$ cat src/rtl/cmd_resp_pkg.sv
// Definitions shared by cmd_decoder and resp_gen: response codes, ASCII
// constants, command letters and the decoder FSM state type.
package cmd_resp_pkg;

   localparam logic [1:0] RESP_OK   = 2'b00;
   localparam logic [1:0] RESP_ERR  = 2'b01;
   localparam logic [1:0] RESP_DATA = 2'b11;

   localparam logic [7:0] ASCII_STAR = 8'h2a;
   localparam logic [7:0] ASCII_CR   = 8'h0d;

   // Upper case writes a register, lower case reads it back.
   localparam logic [7:0] CMD_WR_NSAMP    = 8'h4e;  // 'N'
   localparam logic [7:0] CMD_WR_PRESCALE = 8'h50;  // 'P'
   localparam logic [7:0] CMD_WR_SPEED    = 8'h53;  // 'S'
   localparam logic [7:0] CMD_RD_NSAMP    = 8'h6e;  // 'n'
   localparam logic [7:0] CMD_RD_PRESCALE = 8'h70;  // 'p'
   localparam logic [7:0] CMD_RD_SPEED    = 8'h73;  // 's'
   localparam logic [7:0] CMD_GO          = 8'h47;  // 'G'

   typedef enum logic [2:0] {
      ST_IDLE,
      ST_CMD,
      ST_ARG,
      ST_TERM,
      ST_RESP
   } state_e;

   function automatic logic is_write_cmd(input logic [7:0] c);
      return (c == CMD_WR_NSAMP) || (c == CMD_WR_PRESCALE) || (c == CMD_WR_SPEED);
   endfunction

   function automatic logic is_noarg_cmd(input logic [7:0] c);
      return (c == CMD_RD_NSAMP) || (c == CMD_RD_PRESCALE) || (c == CMD_RD_SPEED) ||
             (c == CMD_GO);
   endfunction

endpackage

$ cat src/rtl/ascii_hex_dec.sv
// Combinational ASCII to hex nibble decoder; accepts 0-9, a-f and A-F.
module ascii_hex_dec (
   input  logic [7:0] char_in,
   output logic       valid,
   output logic [3:0] nibble
);

   always_comb begin
      valid  = 1'b1;
      nibble = 4'h0;
      if (char_in >= 8'h30 && char_in <= 8'h39) begin
         nibble = char_in[3:0];
      end else if ((char_in >= 8'h41 && char_in <= 8'h46) ||
                   (char_in >= 8'h61 && char_in <= 8'h66)) begin
         // Letters a-f/A-F carry 1..6 in the low nibble.
         nibble = char_in[3:0] + 4'd9;
      end else begin
         valid = 1'b0;
      end
   end

endmodule

$ cat src/rtl/cmd_decoder.sv
// Receive-side command decoder: echoes every received character, parses
// "*<cmd>[HHHH]<CR>", updates the control registers and requests responses.
module cmd_decoder
   import cmd_resp_pkg::*;
#(
   parameter logic [15:0] NSAMP_RST    = 16'd1,
   parameter logic [15:0] PRESCALE_RST = 16'd32,
   parameter logic [15:0] SPEED_RST    = 16'd1,
   parameter logic [15:0] NSAMP_MAX    = 16'd1024,
   parameter logic [15:0] PRESCALE_MIN = 16'd32
) (
   input  logic        clk_rx,
   input  logic        rst_clk_rx_n,
   input  logic        rx_data_rdy,
   input  logic [7:0]  rx_data,
   output logic        send_char_val,
   output logic [7:0]  send_char,
   output logic        send_resp_val,
   output logic [1:0]  send_resp_type,
   output logic [15:0] send_resp_data,
   input  logic        send_resp_done,
   output logic [15:0] nsamp_reg,
   output logic [15:0] prescale_reg,
   output logic [15:0] speed_reg,
   output logic        new_go
);

   state_e      state_q, state_d;
   logic [7:0]  cmd_q, cmd_d;
   logic [15:0] arg_q, arg_d;
   logic [1:0]  cnt_q, cnt_d;
   logic [1:0]  resp_type_q, resp_type_d;
   logic [15:0] resp_data_q, resp_data_d;
   logic [15:0] nsamp_q, nsamp_d;
   logic [15:0] prescale_q, prescale_d;
   logic [15:0] speed_q, speed_d;
   logic        go_q, go_d;
   logic        hex_valid;
   logic [3:0]  hex_nibble;
   logic        syntax_err;

   ascii_hex_dec u_hex (
      .char_in (rx_data),
      .valid   (hex_valid),
      .nibble  (hex_nibble)
   );

   assign send_char_val  = rx_data_rdy;
   assign send_char      = rx_data;
   assign send_resp_val  = (state_q == ST_RESP);
   assign send_resp_type = resp_type_q;
   assign send_resp_data = resp_data_q;
   assign nsamp_reg      = nsamp_q;
   assign prescale_reg   = prescale_q;
   assign speed_reg      = speed_q;
   assign new_go         = go_q;

   // NOTE: every variable written here gets a default first, so no path can infer a latch.
   always_comb begin
      state_d     = state_q;
      cmd_d       = cmd_q;
      arg_d       = arg_q;
      cnt_d       = cnt_q;
      resp_type_d = resp_type_q;
      resp_data_d = resp_data_q;
      nsamp_d     = nsamp_q;
      prescale_d  = prescale_q;
      speed_d     = speed_q;
      go_d        = 1'b0;
      syntax_err  = 1'b0;

      case (state_q)
         ST_IDLE: begin
            if (rx_data_rdy && rx_data == ASCII_STAR) begin
               state_d = ST_CMD;
               arg_d   = '0;
               cnt_d   = '0;
            end
         end
         ST_CMD: begin
            if (rx_data_rdy) begin
               cmd_d = rx_data;
               if (is_write_cmd(rx_data))       state_d = ST_ARG;
               else if (is_noarg_cmd(rx_data))  state_d = ST_TERM;
               else                             syntax_err = 1'b1;
            end
         end
         ST_ARG: begin
            if (rx_data_rdy) begin
               if (hex_valid) begin
                  arg_d = {arg_q[11:0], hex_nibble};
                  cnt_d = cnt_q + 2'd1;
                  if (cnt_q == 2'd3) state_d = ST_TERM;
               end else begin
                  syntax_err = 1'b1;
               end
            end
         end
         ST_TERM: begin
            if (rx_data_rdy) begin
               if (rx_data == ASCII_CR) begin
                  // Execute: result and register update land together one cycle after CR.
                  state_d     = ST_RESP;
                  resp_type_d = RESP_OK;
                  resp_data_d = '0;
                  case (cmd_q)
                     CMD_WR_NSAMP: begin
                        if (arg_q != '0 && arg_q <= NSAMP_MAX) nsamp_d = arg_q;
                        else resp_type_d = RESP_ERR;
                     end
                     CMD_WR_PRESCALE: begin
                        if (arg_q >= PRESCALE_MIN) prescale_d = arg_q;
                        else resp_type_d = RESP_ERR;
                     end
                     CMD_WR_SPEED: speed_d = arg_q;
                     CMD_RD_NSAMP: begin
                        resp_type_d = RESP_DATA;
                        resp_data_d = nsamp_q;
                     end
                     CMD_RD_PRESCALE: begin
                        resp_type_d = RESP_DATA;
                        resp_data_d = prescale_q;
                     end
                     CMD_RD_SPEED: begin
                        resp_type_d = RESP_DATA;
                        resp_data_d = speed_q;
                     end
                     CMD_GO:  go_d = 1'b1;
                     default: resp_type_d = RESP_ERR;
                  endcase
               end else begin
                  syntax_err = 1'b1;
               end
            end
         end
         ST_RESP: begin
            if (send_resp_done) state_d = ST_IDLE;
         end
         default: state_d = ST_IDLE;
      endcase

      if (syntax_err) begin
         state_d     = ST_RESP;
         resp_type_d = RESP_ERR;
         resp_data_d = '0;
      end
   end

   // NOTE: flops use non-blocking assignments so every register samples pre-edge values.
   always_ff @(posedge clk_rx or negedge rst_clk_rx_n) begin
      if (!rst_clk_rx_n) begin
         state_q     <= ST_IDLE;
         cmd_q       <= '0;
         arg_q       <= '0;
         cnt_q       <= '0;
         resp_type_q <= RESP_OK;
         resp_data_q <= '0;
         nsamp_q     <= NSAMP_RST;
         prescale_q  <= PRESCALE_RST;
         speed_q     <= SPEED_RST;
         go_q        <= 1'b0;
      end else begin
         state_q     <= state_d;
         cmd_q       <= cmd_d;
         arg_q       <= arg_d;
         cnt_q       <= cnt_d;
         resp_type_q <= resp_type_d;
         resp_data_q <= resp_data_d;
         nsamp_q     <= nsamp_d;
         prescale_q  <= prescale_d;
         speed_q     <= speed_d;
         go_q        <= go_d;
      end
   end

endmodule

$ cat config.mk
export PLATFORM = ihp-sg13g2
export DESIGN_NAME = cmd_decoder
export DESIGN_NICKNAME = d
export VERILOG_FILES = /design/src/rtl/cmd_resp_pkg.sv /design/src/rtl/ascii_hex_dec.sv /design/src/rtl/cmd_decoder.sv
export SDC_FILE = /design/constraint.sdc
export NUM_CORES = 1
export LEC_CHECK = 0
export BUFFER_PORTS_ARGS = -buffer_cell sg13g2_buf_4
export CAP_MARGIN = 20
export CORE_UTILIZATION = 55
export CTS_CLUSTER_SIZE = 6
export DETAILED_ROUTE_END_ITERATION = 8
export PLACE_DENSITY_LB_ADDON = 0.08
export REMOVE_ABC_BUFFERS = 1
export SLEW_MARGIN = 20
export SYNTH_ARGS = -nofsm -noshare
export SYNTH_HDL_FRONTEND = slang
export SYNTH_HIERARCHICAL = 1
export SYNTH_SLANG_ARGS = --single-unit
$ cat constraint.sdc
create_clock -name clk_rx -period 4.5 [get_ports clk_rx]
set_clock_uncertainty 0.15 [all_clocks]
set_input_delay 0.45 -clock clk_rx [delete_from_list [all_inputs] [get_ports clk_rx]]
set_output_delay 0.45 -clock clk_rx [all_outputs]
set_load 0.005 [all_outputs]
==> out/metrics.yaml, run 1 <==
detailed_place_hpwl_um: 13200
postCtsSetupRepairBufs: 0
std_cell_rows: 32
routedWlPerCell_um: 29.9
die_area_sq_um: 25000
synth_top_cells_by_count: "dfrbpq_1, nand2_1, mux2_1"
cellInternalPower_mw: 1.55
synth_top_area_share_pct: 56.5
hold_path_depth: 1
antenna-diode-count: 0
place.gp.congestion: 0.549
place_area_sq_um: 9610
cts-htree-levels: 4
post-route-util_pct: 67.5
grt_pass1_vias: 3828
route.vias.total: 3704
area_delta_synth_final_pct: 20.1
cts_tree: "built"
drt_wl_total_um: 16900
drt-vias-per-instance: 6.56
synth.top_cells.by_area: "dfrbpq_1, mux2_1, nand2_1, a221oi_1, nor3_1"
n_fill_cell: 690
worst-path-buf-inv: 5
yosys_warning_total: 4
detailedRoute.firstPassIterationCount: 4
failing_checks: "fanout limit"
post-synth-top-count-cell: "dfrbpq_1"
cts_resized: 0
layout-drive-gt1-share_pct: 19.6
postCtsHoldBufs: 0
root_buffer_cell: "buf_4"
fin_crit_share_pct: 43.0
worstMarginPinSlew_ps: 716
syn_area_sq_um: 8330
floorplan.initialDensity_pct: 56.2
comb_power_share_pct: 8.3
max_freq_mhz: 517
grtUsageTotal_pct: 9.39
post_synthesis_sequential_element_count: 96
antenna_violations_before_repair: 0
synthCells: 447
fin_ws_ps: 2570
drv.max_cap_violation_count: 0
dr.first_iter.drc_count: 187
setup_viol: 0
post_synth_num_cell_types: 31
drcViolationCount: 0
finalMaxSlewViolations: 0
synthesis.area_per_instance_sq_um: 18.6
critical_path_class: "in2reg"
fanout_violations: 1
grt_first_pass_wirelength_um: 26500
netSwitchingFraction_pct: 16.7
cts_buffers: 17
final_nets: 579
p_leak_nw: 371
die-height_um: 158
timing.critical_path.max_delay_family: "simple AND/OR/NAND/NOR gates"
clkSlewWorstSetupHoldPaths_ps: 30
crit_path_top_delay_cell: "nand3_1"
seqCellArea_sq_um: 4700
synth.yosys.seq_area_share_pct: 56.5
chipWidth_um: 158
worst-endpoint-arrival_ps: 2000
clockPowerShare_pct: 25.2
total_net_switching_power_uw: 312
worst_setup_path_end_kind: "flip-flop"
finalHoldViolations: 0
grt_max_degree: 17
cp.depth: 12
critPathMaxFanout: 8
boundaryPins: 89
final.min_clock_period_ps: 1930
most_instantiated_flip_flop_cell_in_the_synthesis_netlist: "dfrbpq_1"
tap_cells: 0
worst_skew_pair.late_latency_ps: 340
setup_tns_ps: 0
buffer_ports.inserted: 88
seqPwrFrac_pct: 66.4
grt.overflow.total: 0
powerDensity_nw_per_um2: 186
critical_path.cell_chain: "buf_4, buf_1, nor2_2, nand3_1, o21ai_1, nand2_1, o21ai_1, nand3_1, buf_1, buf_1, a22oi_1, inv_1"
clock_tree_sinks: 96
maximum_cell_stage_delay_along_the_critical_path_ps: 230
run_status: "finished with violations"
vdd_ir_drop_max_uv: 3230
unrepaired_setup_endpoints_after_global_routing: "no"
cp_data_required_time_ps: 4570
fin_area_sq_um: 10000
core-area_sq_um: 14800
crit_path_start_kind: "input pin"
clock_path_buffers: 2
crit_path_frequent_cell: "buf_1"
total_power_mw: 1.86
worstHoldPathType: "reg2reg"
biggest_area_consumer_among_synthesized_cells: "dfrbpq_1"
multiInputGateArea_sq_um: 3120
timing.reg2reg.worst_path_depth: 6
pre_cts_ws_ps: 2260
maxSlewHeadroom_pct: 71.5
route.antenna.remaining_nets: 0
## routing by layer
layer,wire (um),vias up,part of all wire (%),track usage (%)
Metal4,412,0,2.4,0
Metal1,-,1888,-,-
Metal5,0,-,0,0
Metal2,9060,1738,54,24.3
Metal3,7410,78,44,14.4
## layout by cell type, fill, tap and decap left out, types with 7 or more instances in the layout
cell and n:
nor4_1 7, a221oi_1 17, dfrbpq_1 96, buf_8 16, nor3_1 24, nand2_1 49
nor2b_1 7, nor2_1 27, a22oi_1 19, nand4_1 15, buf_1 44, and2_1 8
buf_4 89, o21ai_1 18, inv_1 34, nand3_1 12, mux2_1 46
## worst paths after layout
check / slack, ps / end / from
max in group asynchronous: 2810 / nsamp_reg[14]$_DFFE_PN0P_ / rst_clk_rx_n
max reg2reg: 2620 / speed_reg[11]$_DFFE_PN0P_ / state_q[2]$_DFFE_PN0P_
min in group asynchronous: 170 / state_q[1]$_DFFE_PN0P_ / rst_clk_rx_n
min reg2reg: 150 / nsamp_reg[12]$_DFFE_PN0P_ / nsamp_reg[12]$_DFFE_PN0P_
min: 150 / nsamp_reg[12]$_DFFE_PN0P_ / nsamp_reg[12]$_DFFE_PN0P_
max: 2570 / arg_q[4]$_DFFE_PN0P_ / rx_data[4]
## power by group through the flow
stage	logic [mW]	registers, mW	clock network [mW]
4_1_cts	0.156	1.24	0.475
3_5_place_dp	0.155	1.25	0
5_1_grt	0.172	1.24	0.508
6_report	0.155	1.24	0.470
3_3_place_gp	0.152	1.25	0
2_1_floorplan	0.0894	1.25	0
## through the flow
step / hold slack (ps) / cells
after floorplan: 113 / 416
after global placement: 126 / 548
after detailed placement: 134 / 548
after CTS: 144 / 565
after global routing: 146 / 565
final: 147 / 565
## logic make-up (layout without fill, tap and decap cells)
logic type | after synthesis | after routing | synth area share [%]
buf+inv | 65 | 183 | 6.01
flops | 96 | 96 | 56.5
mux | 46 | 46 | 10.0
compound gates | 60 | 60 | 8.14
simple gates | 180 | 180 | 19.3
## worst reg2reg max path, stage delays in order, from the launching register on
cell	delay [ps]
dfrbpq_1	250
nor2b_2	170
nand4_1	170
nor3_2	230
nand4_1	330
buf_1	270
mux2_1	190
## cell type report
| cell class | count | area share (%) |
|---|---|---|
| sequential | 96 | 47.0 |
| multi-input combinational | 286 | 31.2 |
| timing repair buffer | 132 | 16.0 |
| clock buffer | 17 | 3.92 |
| inverter | 34 | 1.85 |
Note: power is estimated with default switching activity, not from simulation.
==> run 2, diff against run 1 <==
Clock period 4.5 ns to 1.8 ns, I/O delays scaled along.
==> run 2 against run 1 <==
Net effect: the run still ends with fanout limit unresolved; critical path type unchanged; hold slack got worse by 120 ps; cell area increased by 3.2%; wire length increased by 3.8%; clock power increased by 150%; via count increased by 4.0%; highest routed layer is now Metal5; largest power group unchanged.
==> out/metrics.yaml, run 2 (same netlist as run 1, synthesis figures left out) <==
route.antenna.remaining_nets: 0
setup_viol: 0
run_status: "finished with violations"
grt_pass1_vias: 3903
layout-drive-gt1-share_pct: 21.4
unrepaired_setup_endpoints_after_global_routing: "no"
fin_ws_ps: 88.9
dr_wl_metal4_um: 888
fanout_violations: 1
clock_tree_sinks: 96
floorplan.initialDensity_pct: 56.2
finalMaxSlewViolations: 0
fin_crit_share_pct: 95.1
worst_skew_pair.late_latency_ps: 330
std_cell_rows: 32
final_nets: 607
fin_area_sq_um: 10300
chipWidth_um: 158
tap_cells: 0
dr.first_iter.drc_count: 242
place.gp.congestion: 0.552
place_area_sq_um: 9780
grt_max_degree: 17
route.layer.metal2.wl_um: 9140
total_power_mw: 4.67
vdd_ir_drop_max_uv: 7480
worstMarginPinSlew_ps: 339
timing.reg2reg.worst_path_depth: 6
mostFrequentLayoutCell: "dfrbpq_1"
cp_data_required_time_ps: 1870
critical_path.reg2reg.startpoint: "arg_q[5]$_DFFE_PN0P_"
setup.worst_path.start: "rx_data[6]"
root_buffer_cell: "buf_4"
grt.overflow.total: 0
drt-vias-per-instance: 6.50
final.min_clock_period_ps: 1710
drcViolationCount: 0
wl_metal3_um: 7500
finalHoldViolations: 0
detailed_place_hpwl_um: 13500
dr.max_layer_used: "Metal5"
route.vias.total: 3854
die_area_sq_um: 25000
pre_cts_ws_ps: 73.4
grt_first_pass_wirelength_um: 27600
routedWlPerCell_um: 29.6
cts_buffers: 17
grtUsageTotal_pct: 9.84
worstHoldPathType: "in2reg"
worst-endpoint-arrival_ps: 1780
drv.max_cap_violation_count: 0
critical_path_class: "in2reg"
buffer_ports.inserted: 88
clock_path_buffers: 2
setup_tns_ps: 0
p_leak_nw: 357
layout.cells.most_common_list: "dfrbpq_1, buf_4, buf_1"
detailedRoute.firstPassIterationCount: 4
core-area_sq_um: 14800
crit_path_start_kind: "input pin"
drt_wl_total_um: 17500
failing_checks: "fanout limit"
critPathMaxFanout: 7
clkSlewWorstSetupHoldPaths_ps: 40
critical_path.reg2reg.endpoint: "nsamp_reg[3]$_DFFE_PN0P_"
die-height_um: 158
cts-htree-levels: 4
boundaryPins: 89
worst_setup_path_endpoint: "arg_q[1]$_DFFE_PN0P_"
worst_setup_path_end_kind: "flip-flop"
antenna_violations_before_repair: 0
antenna-diode-count: 0
setup.reg_to_reg.worst_slack_ps: 140
area_delta_synth_final_pct: 23.9
maxSlewHeadroom_pct: 86.5
cts_tree: "built"
max_freq_mhz: 584
powerDensity_nw_per_um2: 453
-- run 2: metrics by stage --
step | std cells | hold slack, ps | utilization [%]
4_1_cts | 587 | 16.1 | 69.3
3_5_place_dp | 564 | 134 | 66.0
6_report | 593 | 24.3 | 69.7
5_1_grt | 593 | 10.5 | 69.7
2_1_floorplan | 416 | 113 | -
3_3_place_gp | 564 | 127 | 66.0
-- run 2: layer usage --
metal | up-vias | global-route usage, %
Metal1 | 1950 | -
Metal2 | 1767 | 25.5
Metal3 | 135 | 14.8
Metal4 | 2 | 0.238
Metal5 | - | 0
-- run 2: layout make-up --
class | instances | area (sq um)
sequential | 96 | 4700
fill | 668 | 4490
multi-input combinational | 286 | 3130
timing repair buffer | 160 | 1910
clock buffer | 17 | 392
inverter | 34 | 185
-- run 2: power by group --
part / internal, mW / switching (mW)
clock: 0.670 / 0.494
sequential: 3.03 / 0.0636
combinational: 0.197 / 0.218
total: 3.90 / 0.776
-- run 2: worst max-delay path, stage by stage --
cell and delay (ps):
dlygate4sd3_1 360, buf_4 110, nor2b_2 140, nand3_1 110, o21ai_1 200, nor2b_2 180, and3_2 220, buf_1 140
a22oi_1 90, inv_1 40
-- run 2: timing repair --
action                                  4_1_cts  5_1_grt
hold endpoints to repair                      9        0
resized for setup                             0        3
hold buffers                                  6        0
endpoints found under the setup margin        0       28
setup buffers                                 0        6
-- run 2: worst min path at each step --
stage / startpoint / end / slack, ps / depth (start not counted)
CTS: rx_data[3] / cmd_q[3]$_DFFE_PN0P_ / 20 / 3
detailed placement: nsamp_reg[11]$_DFFE_PN0P_ / nsamp_reg[11]$_DFFE_PN0P_ / 130 / 1
global route: rx_data[3] / cmd_q[3]$_DFFE_PN0P_ / 10 / 3
floorplan: prescale_reg[5]$_DFFE_PN1P_ / prescale_reg[5]$_DFFE_PN1P_ / 110 / 2
global placement: speed_reg[0]$_DFFE_PN1P_ / speed_reg[0]$_DFFE_PN1P_ / 130 / 2
finish: rx_data[3] / cmd_q[3]$_DFFE_PN0P_ / 20 / 3
==> run 3, diff against run 2 <==
Settings changed: CORE_UTILIZATION 55 to 50.
Clock period 1.8 ns to 1.4 ns, I/O delays scaled along.
==> run 3 against run 2 <==
Net effect: the run ends with fanout limit, setup timing unresolved; via count increased by 5.5%; sequential cell count stayed put; hold slack gained 2.6 ps; wire length up 6.0%; non-clock buffer count increased by 74; die area up 7.7%; global-route usage shrank 0.31 points; combinational power grew 58%; sequential power grew 28%; first-iteration DRC count increased by 3.7%; register-to-register slack got worse by 220 ps; largest cell class unchanged; utilization rose by 1.9 points.
==> out/metrics.yaml, run 3 (same netlist as run 1, synthesis figures left out) <==
die-height_um: 164
finalHoldViolations: 0
cts_tree: "built"
worstMarginPinSlew_ps: 226
vdd_ir_drop_max_uv: 8840
stdcell_count: 667
final.min_clock_period_ps: 1480
maximum_cell_stage_delay_along_the_critical_path_ps: 240
antenna-diode-count: 0
drcViolationCount: 0
cts_buffers: 17
grt_first_pass_wirelength_um: 29000
drv.max_cap_violation_count: 0
number_of_placed_instances_taps_included: 625
clock_path_buffers: 2
failing_checks: "fanout limit, setup timing"
fin_crit_share_pct: 106
finalMaxSlewViolations: 0
root_buffer_cell: "buf_4"
buffer_ports.inserted: 88
routedWlPerCell_um: 27.9
antenna_violations_before_repair: 0
maxSlewHeadroom_pct: 91.0
mostFrequentLayoutCell: "dfrbpq_1"
grt.overflow.total: 0
crit_path_top_delay_cell: "or4_1"
fanout_violations: 1
chipWidth_um: 164
route.antenna.remaining_nets: 0
clock_tree_sinks: 96
place.gp.congestion: 0.502
setup_viol: 45
critical_path_class: "reg2reg"
crit_path_start_kind: "flip-flop"
grtUsageTotal_pct: 9.53
critical_path.cell_chain: "or4_1, nor4_2, mux2_1, buf_1, a221oi_1, nand2_1, nand4_1"
drt-vias-per-instance: 6.10
fin_ws_ps: -81.0
worst-path-buf-inv: 1
worst_setup_path_end_kind: "flip-flop"
unrepaired_setup_endpoints_after_global_routing: "yes"
hold_ws_ps: 27.0
core-area_sq_um: 16000
detailed_place_hpwl_um: 14100
cts-htree-levels: 4
detailedRoute.firstPassIterationCount: 5
timing.critical_path.max_delay_family: "simple AND/OR/NAND/NOR gates"
cp_data_required_time_ps: 1460
dr.first_iter.drc_count: 251
tap_cells: 0
clkSlewWorstSetupHoldPaths_ps: 40
worst_skew_pair.late_latency_ps: 330
max_freq_mhz: 675
run_status: "finished with violations"
grt_max_degree: 17
layout-drive-gt1-share_pct: 29.2
worstHoldPathType: "in2reg"
boundaryPins: 89
place_area_sq_um: 10400
floorplan.initialDensity_pct: 51.9
std_cell_rows: 33
critPathMaxFanout: 2
p_leak_nw: 386
layout.cells.most_common_list: "dfrbpq_1, buf_4, buf_1"
fin_area_sq_um: 11500
area_delta_synth_final_pct: 37.9
drt_wl_total_um: 18600
die_area_sq_um: 26900
powerDensity_nw_per_um2: 535
final_nets: 681
grt_pass1_vias: 4209
worst-endpoint-arrival_ps: 1540
route.vias.total: 4066
-- run 3: cell types whose count changed in the layout (fill, tap and decap cells not counted), moves of 5 or more --
| cell | change |
|---|---|
| buf_2 | +8 |
| buf_8 | +18 |
| nor3_2 | +18 |
| nor4_1 | -5 |
| nor4_2 | +5 |
| nand2_2 | +10 |
| nand2_1 | -10 |
| buf_4 | +5 |
| nor3_1 | -18 |
| buf_1 | +40 |
-- run 3: worst min-delay path, cell delays in order --
cell and delay (ps):
buf_4 80, buf_1 120, mux2_1 130
-- run 3: metrics by stage --
step	util, %	setup slack [ps]	TNS, ps	power, mW
floorplan	-	-817	-34200	4.29
global placement	64.7	-112	-4940	4.56
detailed placement	64.7	-159	-8590	4.58
CTS	69.5	-24.8	-277	6.13
global route	71.6	-196	-7490	6.33
finish	71.6	-81.0	-1630	6.15
-- run 3: report_power, final --
part	switching [mW]	total [mW]	internal, mW
Clock	0.662	1.52	0.861
Sequential	0.0720	3.97	3.90
Combinational	0.343	0.655	0.311
-- run 3: final timing paths --
path	start	to	slack, ps	cells after the start
hold reg to reg	nsamp_reg[13]$_DFFE_PN0P_	nsamp_reg[13]$_DFFE_PN0P_	140	1
setup / recovery	arg_q[0]$_DFFE_PN0P_	send_resp_type[0]$_DFFE_PN0P_	-80	7
setup reg to reg	arg_q[0]$_DFFE_PN0P_	send_resp_type[0]$_DFFE_PN0P_	-80	7
max in group asynchronous	rst_clk_rx_n	nsamp_reg[3]$_DFFE_PN0P_	430	4
min in group asynchronous	rst_clk_rx_n	send_resp_data[15]$_DFFE_PN0P_	240	2
hold / removal	rx_data[2]	cmd_q[2]$_DFFE_PN0P_	30	3
-- run 3: repair_timing --
item,CTS,global route
endpoints found under the hold margin,10,0
hold buffers,8,0
resized for setup,23,45
pin swaps,14,27
setup buffers,10,10
setup endpoints to repair,64,94
-- run 3: layer usage --
| layer | track usage [%] | up-vias | wire, um |
|---|---|---|---|
| Metal5 | 0 | - | 25 |
| Metal4 | 0.119 | 5 | 362 |
| Metal2 | 23.1 | 1887 | 9650 |
| Metal1 | - | 2092 | - |
| Metal3 | 15.7 | 82 | 8550 |
-- run 3: area by class of cell --
type,count,area (sq um)
flip-flops and latches,96,4700
repair buffers,234,2850
fillers,697,4560
inverters,34,189
clock buffers,17,392
multi-input cells,286,3350
